**config.mk**
```make
export PLATFORM = ihp-sg13g2
export DESIGN_NAME = rr_arbiter_1hot
export DESIGN_NICKNAME = d
export VERILOG_FILES = /design/src/rtl/rr_arbiter_1hot.sv
export SDC_FILE = /design/constraint.sdc
export NUM_CORES = 1
export LEC_CHECK = 0
export BUFFER_PORTS_ARGS = -buffer_cell sg13g2_buf_4
export CAP_MARGIN = 5
export CORE_AREA = 18 18 81 84
export CTS_CLUSTER_DIAMETER = 120
export DETAILED_ROUTE_END_ITERATION = 8
export DIE_AREA = 0 0 99 102
export PLACE_DENSITY = 0.36
export SLEW_MARGIN = 20
export SYNTH_ARGS = -nofsm -noshare
export SYNTH_HDL_FRONTEND = slang
export SYNTH_SLANG_ARGS = --single-unit
export TNS_END_PERCENT = 100
```
**constraint.sdc**
```tcl
create_clock -name clk -period 2.16 [get_ports clk]
set_input_delay 0.108 -clock clk [delete_from_list [all_inputs] [get_ports clk]]
set_output_delay 0.108 -clock clk [all_outputs]
set_load 0.01 [all_outputs]
```
**src/rtl/rr_arbiter_1hot.sv**
```systemverilog
// rtl/rr_arbiter_1hot.sv - round-robin arbiter with packet lock driving a registered one-hot mux select
module rr_arbiter_1hot #(
  parameter  int INPUTS = 2,
  localparam int ID_W   = (INPUTS > 1) ? $clog2(INPUTS) : 1
) (
  input  logic              clk,
  input  logic              rst,
  input  logic [INPUTS-1:0] in_valid,
  input  logic [INPUTS-1:0] in_last,
  output logic [INPUTS-1:0] in_ready,
  output logic [INPUTS-1:0] sel,
  output logic [ID_W-1:0]   grant_id,
  output logic              out_valid,
  output logic              out_last,
  input  logic              out_ready
);

  localparam logic [0:0] IDLE   = 1'b0;
  localparam logic [0:0] LOCKED = 1'b1;

  logic [0:0]        state;
  logic [ID_W-1:0]   ptr;
  logic [ID_W-1:0]   next_win;
  logic [ID_W-1:0]   ptr_adv;
  logic [INPUTS-1:0] win_1hot;
  logic [ID_W:0]     scan;
  logic              any_valid;
  logic              xfer;
  logic              release_pkt;

  // Scan from ptr upwards with wrap; the extra bit keeps ptr+k from overflowing before the wrap.
  always_comb begin
    next_win  = '0;
    any_valid = 1'b0;
    scan      = '0;
    for (int k = 0; k < INPUTS; k++) begin
      scan = {1'b0, ptr} + (ID_W+1)'(k);
      if (scan >= (ID_W+1)'(INPUTS)) scan = scan - (ID_W+1)'(INPUTS);
      if (!any_valid && in_valid[scan[ID_W-1:0]]) begin
        any_valid = 1'b1;
        next_win  = scan[ID_W-1:0];
      end
    end
  end

  assign ptr_adv  = (next_win == ID_W'(INPUTS-1)) ? '0 : next_win + 1'b1;
  assign win_1hot = {{(INPUTS-1){1'b0}}, 1'b1} << next_win;

  // Outputs are gated during reset so a beat in flight is dropped rather than accepted.
  assign in_ready    = rst ? '0 : (sel & {INPUTS{out_ready}});
  assign out_valid   = !rst && |(in_valid & sel);
  assign out_last    = !rst && |(in_last & in_valid & sel);
  assign xfer        = out_valid & out_ready;
  assign release_pkt = xfer & out_last;

  always_ff @(posedge clk) begin
    if (rst) begin
      state    <= IDLE;
      sel      <= '0;
      grant_id <= '0;
      ptr      <= '0;
    end else begin
      case (state)
        IDLE: begin
          if (any_valid) begin
            sel      <= win_1hot;
            grant_id <= next_win;
            ptr      <= ptr_adv;
            state    <= LOCKED;
          end
        end
        default: begin
          if (release_pkt) begin
            if (any_valid) begin
              sel      <= win_1hot;
              grant_id <= next_win;
              ptr      <= ptr_adv;
            end else begin
              sel      <= '0;
              grant_id <= '0;
              state    <= IDLE;
            end
          end
        end
      endcase
    end
  end

  always_ff @(posedge clk) begin
    if (!rst) begin
      assert ($onehot0(sel));
      assert ((sel == '0) ? (grant_id == '0) : sel[grant_id]);
      assert ((in_ready & ~sel) == '0);
      assert ((state == IDLE) == (sel == '0));
    end
  end

endmodule

```
==> flow_summary.yaml, run 1 <==
synthesis:
  yosys_warnings: 1
  ys_seq_elements: 4
  yosysUniqueCellTypes: 18
  synthFlopType: "dfrbpq_1"
  yosysSeqAreaShare: 0.403
  synth_area_um2: 486
  syn_avg_cell_area_um2: 13.9
  postSynthCellCount: 35
setup_path:
  crit_end: "sel[0]"
  path_delay_family: "compound AO/OA/AOI/OAI gates"
  crit_required_ps: 2160
  r2r_slack_ps: 1230
  cp_max_fo: 7
  start_kind: "register"
  crit_arrival_ps: 920
  slowest_delay_ps: 240
  worst_path_most_repeated_cell: "a21o_1"
  cp-end-kind: "register"
  critical_path.cell_chain: "nand3_1, a21o_1, a21o_1, a221oi_1"
  cp_slowest_cell: "dfrbpq_1"
  critical_path_depth: 4
  critical_path_class: "register to register"
  crit_buf_inv: 0
  crit_start: "sel[1]"
  r2r_end: "sel[0]"
  rr_startpoint: "sel[1]"
  reg2regPathDepth: 4
power:
  leakage_nw: 206
  power_density_mw_per_mm2: 260
  peakVddDrop_mv: 1.41
  finalPower_mw: 0.186
grt:
  antenna_found_initial: 0
  grt_pass1_wl_um: 1810
  grt_max_degree: 8
  grt_pass1_vias: 285
  overflow: 0
  grt_use_total: 0.0185
drt:
  first_pass_iters: 2
  routedWlPerCell_um: 22.6
  wirelength_um: 1200
  ant_nets: 0
  first_iter_violations: 31
  via_per_inst: 5.13
  via_count: 272
  route.detailed.drc: 0
layout:
  nets: 62
  fillers: 307
  ff_latch_area_um2: 196
  multi_input_area_um2: 254
  antennaDiodeCount: 0
  drive_gt1_frac: 0.358
  design_area_um2: 717
  syn_to_final_growth_pct: 47.4
floorplan:
  placement_rows: 17
  tapCellCount: 0
  ios: 14
  dieArea_mm2: 0.0101
  die_h_um: 102
  core_area_mm2: 0.00401
  dieWidth_um: 99
  start_util: 0.121
timing:
  fin_skew_ps: 2.36
  max_freq_mhz: 1080
  setup_viol: 0
  drv_slew: 0
  finalHoldViolations: 0
  rsz0062_at_grt: "false"
  drv_fanout: 0
  worstMarginPinSlew_ps: 184
  fin_tns_setup_ps: 0
  slew_headroom: 0.926
  min_period_over_period: 0.429
  fin_crit_ps: 926
  fin_ws_ps: 1230
job:
  drv_cap: 0
cts:
  postCtsSetupRepairBufs: 0
  path_clk_slew_ps: 30
  cts-root-buf: "buf_2"
  clock_latency_ps: 140
  cts_sinks: 4
  cts_tree: "built"
  clock_path_buffers: 2
  cts-resized-gates: 0
  numCtsBuffers: 3
  holdBufCountCts: 0
  h-tree-depth: 1
placed_design:
  dpl_cell_area_um2: 689
  gp_congestion: 0.458
  dp_hpwl_um: 1050
  place_ws_ps: 1230
  port-buffer-count: 13
run_status:
  outcome: "complete, no violations"
min_path:
  hold_path.class: "primary input to register"
per-stage QoR:
| stage | cells | utilization | hold slack [ps] |
|---|---|---|---|
| 5_1_grt | 53 | 0.179 | 132 |
| 3_3_place_gp | 50 | 0.172 | 277 |
| 3_5_place_dp | 50 | 0.172 | 274 |
| 4_1_cts | 53 | 0.179 | 127 |
| 6_report | 53 | 0.179 | 123 |
| 2_1_floorplan | 38 | - | 161 |
placed cells by master, fill, tap and decap left out:
master	synthesis	routed
a22oi_1	2	2
nand2b_2	1	1
buf_4	0	13
inv_1	4	4
and2_1	2	2
buf_2	0	3
dfrbpq_1	4	4
or2_2	1	1
nand3_1	2	2
a21oi_1	2	2
tiehi	1	4
nand2_1	2	2
nand2b_1	1	1
a221oi_1	2	2
nor2_1	5	5
a21o_1	2	2
o21ai_1	1	1
nor3_1	1	1
mux2_2	1	1
power by group:
| group | switching, mW | internal [mW] |
|---|---|---|
| registers | 0.00360 | 0.106 |
| clock network | 0.0178 | 0.0270 |
| logic | 0.0135 | 0.0178 |
| total | 0.0349 | 0.151 |
worst register-to-register path, delay by kind of cell (launching register included):
family / cells / stage delay [ps]
AO/OA/AOI/OAI: 3 / 420
flip-flops: 1 / 240
AND/OR/NAND/NOR: 1 / 120
logic make-up (layout without fill, tap and decap cells):
family / count (synthesis) / after routing / share of synthesized area
compound gates: 9 / 9 / 0.213
simple gates: 15 / 15 / 0.269
buf+inv: 5 / 20 / 0.0597
flops: 4 / 4 / 0.403
mux: 1 / 1 / 0.0411
other cells: 1 / 4 / 0.0149
flip-flops by register name, indices dropped and copies added, names as in the netlist:
register	cells
sel	2
ptr	1
state	1
cell type report:
| class | instances | share of cell area |
|---|---|---|
| Timing Repair Buffer | 13 | 0.263 |
| Tie cell | 4 | 0.0405 |
| Inverter | 4 | 0.0304 |
| Sequential cell | 4 | 0.273 |
| Multi-Input combinational cell | 25 | 0.354 |
| Clock buffer | 3 | 0.0380 |
Yosys cell counts (2+ instances only):
library cell / n / area [um^2]
a221oi_1: 2 / 29.0
nor2_1: 5 / 36.3
a21o_1: 2 / 25.4
nand2_1: 2 / 14.5
nand3_1: 2 / 18.1
dfrbpq_1: 4 / 196
a21oi_1: 2 / 18.1
and2_1: 2 / 18.1
a22oi_1: 2 / 21.7
inv_1: 4 / 21.8
worst min-delay path by stage:
| stage | slack, ps | depth (start not counted) | endpoint | from |
|---|---|---|---|---|
| 2_1_floorplan | 160 | 1 | sel[1] | rst |
| 3_3_place_gp | 280 | 2 | sel[1] | rst |
| 3_5_place_dp | 270 | 2 | sel[1] | rst |
| 4_1_cts | 130 | 2 | sel[1] | rst |
| 5_1_grt | 130 | 2 | sel[0] | rst |
| 6_report | 120 | 2 | sel[1] | rst |
metal layers:
metal | part of all wire | track usage | routed length, um | vias up
Metal5 | 0 | 0 | 0 | -
Metal4 | 0.011 | 0 | 13 | 0
Metal1 | - | - | - | 154
Metal2 | 0.43 | 0.0371 | 511 | 116
Metal3 | 0.56 | 0.0364 | 672 | 2
Note: power is estimated with default switching activity, not from simulation.
==> inputs of run 2 (changes only) <==
Clock period 2.16 ns to 0.9 ns, I/O delays scaled along.
==> run 2 against run 1 <==
Against the previous run: worst hold slack worse by 64 ps; critical path type unchanged; flip-flop and latch count unchanged; cell count rose by 3.8%.
==> flow_summary.yaml, run 2 (synthesis gave the netlist of run 1 again) <==
timing:
  fin_tns_setup_ps: 0
  fin_crit_ps: 813
  finalHoldViolations: 0
  rsz0062_at_grt: "false"
  drv_fanout: 0
  setup_viol: 0
  slew_headroom: 0.922
  fin_skew_ps: 4.87
  min_period_over_period: 0.903
  max_freq_mhz: 1230
  drv_slew: 0
  fin_ws_ps: 86.9
  worstMarginPinSlew_ps: 195
drt:
  via_count: 292
  first_iter_violations: 22
  via_per_inst: 5.31
  wirelength_um: 1230
  wl_metal2_um: 514
  first_pass_iters: 4
  routedWlPerCell_um: 22.4
  ant_nets: 0
  dr_wl_metal4_um: 15
  route.metal3.wl_um: 700
  route.detailed.drc: 0
cts:
  cts_sinks: 4
  cts-resized-gates: 0
  cts-root-buf: "buf_2"
  h-tree-depth: 1
  clock_path_buffers: 2
  cts_tree: "built"
  path_clk_slew_ps: 40
  numCtsBuffers: 3
  postCtsSetupRepairBufs: 0
  clock_latency_ps: 140
grt:
  grt_pass1_wl_um: 1920
  grt_pass1_vias: 314
  grt_use_total: 0.0193
  overflow: 0
  grt_max_degree: 8
  antenna_found_initial: 0
floorplan:
  start_util: 0.121
  tapCellCount: 0
  dieWidth_um: 99
  core_area_mm2: 0.00401
  dieArea_mm2: 0.0101
  ios: 14
  placement_rows: 17
  die_h_um: 102
setup_path:
  crit_arrival_ps: 810
  crit_required_ps: 900
  critical_path_class: "register to register"
  cp-end-kind: "register"
  crit_start: "sel[1]"
  start_kind: "register"
  reg2regPathDepth: 4
  r2r_slack_ps: 90
  cp_max_fo: 3
  rr_startpoint: "sel[1]"
  r2r_end: "sel[0]"
min_path:
  hold_path.class: "primary input to register"
  hp-start: "rst"
  hold_end: "sel[1]"
  holdPathStages: 2
layout:
  nets: 64
  drive_gt1_frac: 0.345
  mostFrequentLayoutCells: "13 x buf_4, 5 x nor2_1, 4 x inv_1, 4 x dfrbpq_1, 4 x tiehi"
  final_common_cell: "buf_4"
  syn_to_final_growth_pct: 50.4
  largest-register: "sel"
  largest_reg_flops: 2
  reg_top3: "sel: 2 flops, ptr: 1 flops, state: 1 flops"
  fillers: 302
  antennaDiodeCount: 0
placed_design:
  dp_hpwl_um: 1060
  port-buffer-count: 13
  place_ws_ps: 78.8
  gp_congestion: 0.457
power:
  peakVddDrop_mv: 1.94
  power_density_mw_per_mm2: 626
  leakage_nw: 206
run_status:
  outcome: "complete, no violations"
job:
  drv_cap: 0
## run 2: layout make-up
type                            instances  area [um^2]  share of cell area
Multi-Input combinational cell         25          254               0.347
Clock buffer                            3         27.2              0.0372
Inverter                                4         21.8              0.0298
Timing Repair Buffer                   15          203               0.278
Sequential cell                         4          196               0.268
Tie cell                                4         29.0              0.0397
## run 2: repair_timing
action	in CTS	in global routing
endpoints found under the setup margin	0	1
hold endpoints to repair	0	0
hold buffers	0	0
## run 2: worst max-delay path, cell delays in order, from the launching register on
cell and delay (ps):
dfrbpq_1 180, nand3_1 80, a21o_1 160, a21o_1 130
a221oi_1 120
## run 2: through the flow
step                      std cells  power (mW)  cell area [um^2]   util  hold WS (ps)
after floorplan                  38       0.297               508      -          97.7
after global placement           52       0.348               704  0.176           213
after detailed placement         52       0.346               704  0.176           210
after CTS                        55       0.460               731  0.182          57.4
after global routing             55       0.479               731  0.182          65.6
final                            55       0.458               731  0.182          58.7
## run 2: worst max path at each step
| stage | end | slack (ps) | cells past startpoint |
|---|---|---|---|
| floorplan | sel[0] | 50 | 4 |
| global placement | sel[0] | 50 | 4 |
| detailed placement | sel[0] | 80 | 4 |
| CTS | sel[0] | 70 | 4 |
| global route | sel[0] | 10 | 4 |
| finish | sel[0] | 90 | 4 |
## run 2: metal layers
| metal | track usage | part of all wire | up-vias |
|---|---|---|---|
| Metal1 | - | - | 161 |
| Metal2 | 0.0390 | 0.42 | 127 |
| Metal3 | 0.0379 | 0.57 | 4 |
| Metal4 | 0 | 0.012 | 0 |
| Metal5 | 0 | 0 | - |
## run 2: where the power goes
group | switching (mW) | internal [mW]
clock | 0.0504 | 0.0651
sequential | 0.00476 | 0.255
combinational | 0.0379 | 0.0447
==> inputs of run 3 (changes only) <==
Settings changed: REMOVE_ABC_BUFFERS set to 1.
==> run 3 against run 2 <==
Against the previous run: total power shrank 0.60%; cell count grew 3.6%; sequential share of layout area shrank 0.65 points; largest cell class unchanged; highest routed layer unchanged.
==> flow_summary.yaml, run 3 (synthesis gave the netlist of run 1 again) <==
run_status:
  outcome: "complete, no violations"
grt:
  overflow: 0
  grt_use_total: 0.0201
  grt_pass1_wl_um: 1990
  grt_max_degree: 7
  grt_pass1_vias: 298
  antenna_found_initial: 0
drt:
  route.detailed.drc: 0
  via_count: 287
  first_pass_iters: 3
  via_per_inst: 5.04
  routedWlPerCell_um: 22.0
  ant_nets: 0
  wirelength_um: 1250
  first_iter_violations: 47
min_path:
  hold_path.class: "primary input to register"
  hp-start: "in_valid[0]"
layout:
  largest_reg_flops: 2
  multi_input_area_um2: 258
  nets: 66
  largest-register: "sel"
  reg_top3: "sel: 2 flops, ptr: 1 flops, state: 1 flops"
  antennaDiodeCount: 0
  fillers: 298
  syn_to_final_growth_pct: 54.1
  final_common_cell: "buf_4"
  ff_latch_area_um2: 196
  design_area_um2: 749
  drive_gt1_frac: 0.351
power:
  power_frac_seq: 0.571
  power_density_mw_per_mm2: 607
  leakage_nw: 207
  p_comb_frac: 0.187
  p_sw_frac: 0.196
  p_clk_frac: 0.242
  p_sw_mw: 0.0891
  peakVddDrop_mv: 2.89
  internal_power_mw: 0.366
  finalPower_mw: 0.455
floorplan:
  ios: 14
  tapCellCount: 0
  start_util: 0.121
  die_h_um: 102
  core_area_mm2: 0.00401
  dieArea_mm2: 0.0101
  dieWidth_um: 99
  placement_rows: 17
placed_design:
  port-buffer-count: 13
  gp_congestion: 0.445
  dpl_cell_area_um2: 711
  dp_hpwl_um: 1100
  place_ws_ps: 36.3
setup_path:
  start_kind: "register"
  crit_required_ps: 890
  cp-end-kind: "register"
  cp_slowest_cell: "dfrbpq_1"
  rr_startpoint: "sel[0]"
  crit_end: "sel[0]"
  crit_arrival_ps: 840
  r2r_slack_ps: 50
  path_delay_family: "compound AO/OA/AOI/OAI gates"
  critical_path.cell_chain: "nand3_1, a21o_1, a21o_1, a221oi_1"
  critical_path_class: "register to register"
  slowest_delay_ps: 180
  r2r_end: "sel[0]"
  cp_max_fo: 3
  worst_path_most_repeated_cell: "a21o_1"
  critical_path_depth: 4
  crit_start: "sel[0]"
  crit_buf_inv: 0
  reg2regPathDepth: 4
timing:
  drv_fanout: 0
  drv_slew: 0
  rsz0062_at_grt: "true"
  fin_skew_ps: 1.32
  slew_headroom: 0.928
  setup_viol: 0
  max_freq_mhz: 1180
  min_period_over_period: 0.940
  finalHoldViolations: 0
  fin_crit_ps: 846
  worstMarginPinSlew_ps: 180
  fin_ws_ps: 54.1
cts:
  holdBufCountCts: 0
  h-tree-depth: 1
  numCtsBuffers: 3
  cts_tree: "built"
  cts-root-buf: "buf_2"
  path_clk_slew_ps: 30
  clock_latency_ps: 140
  cts_sinks: 4
  clock_path_buffers: 2
job:
  drv_cap: 0
run 3: through the flow:
step                      utilization  hold WS, ps  setup TNS, ps  std cells
after floorplan                     -         97.7              0         37
after global placement          0.177          292              0         53
after detailed placement        0.177          289              0         53
after CTS                       0.184          146              0         56
after global routing            0.187          164          -24.8         57
final                           0.187          146              0         57
run 3: routing by layer:
metal,part of all wire,routed length [um],track usage
Metal5,0,0,0
Metal4,0.012,15,0
Metal3,0.51,642,0.0360
Metal2,0.47,594,0.0451
run 3: worst min-delay path by stage:
stage	endpoint	slack [ps]	cells after the start
after floorplan	sel[1]	100	1
after global placement	ptr	290	3
after detailed placement	ptr	290	3
after CTS	ptr	150	3
after global routing	ptr	160	3
final	ptr	150	3
run 3: timing repair:
item,in CTS,in global routing
resized for setup,0,1
setup endpoints to repair,0,2
setup buffers,0,1
run 3: final cells by class:
| type | instances | share of cell area |
|---|---|---|
| Sequential cell | 4 | 0.262 |
| Inverter | 4 | 0.0291 |
| Timing Repair Buffer | 17 | 0.291 |
| Clock buffer | 3 | 0.0363 |
| Multi-Input combinational cell | 25 | 0.344 |
| Tie cell | 4 | 0.0387 |
run 3: worst min-delay path: cells and delay by family:
family | cells | cell delay [ps]
AO/OA/AOI/OAI | 2 | 130
buffers and inverters | 1 | 70
run 3: power groups by stage:
stage               registers [mW]  clock network (mW)  logic, mW
floorplan                    0.265                   0     0.0308
global placement             0.262                   0     0.0869
detailed placement           0.262                   0     0.0852
CTS                          0.260               0.111     0.0855
global route                 0.261               0.126     0.0948
finish                       0.260               0.110     0.0849
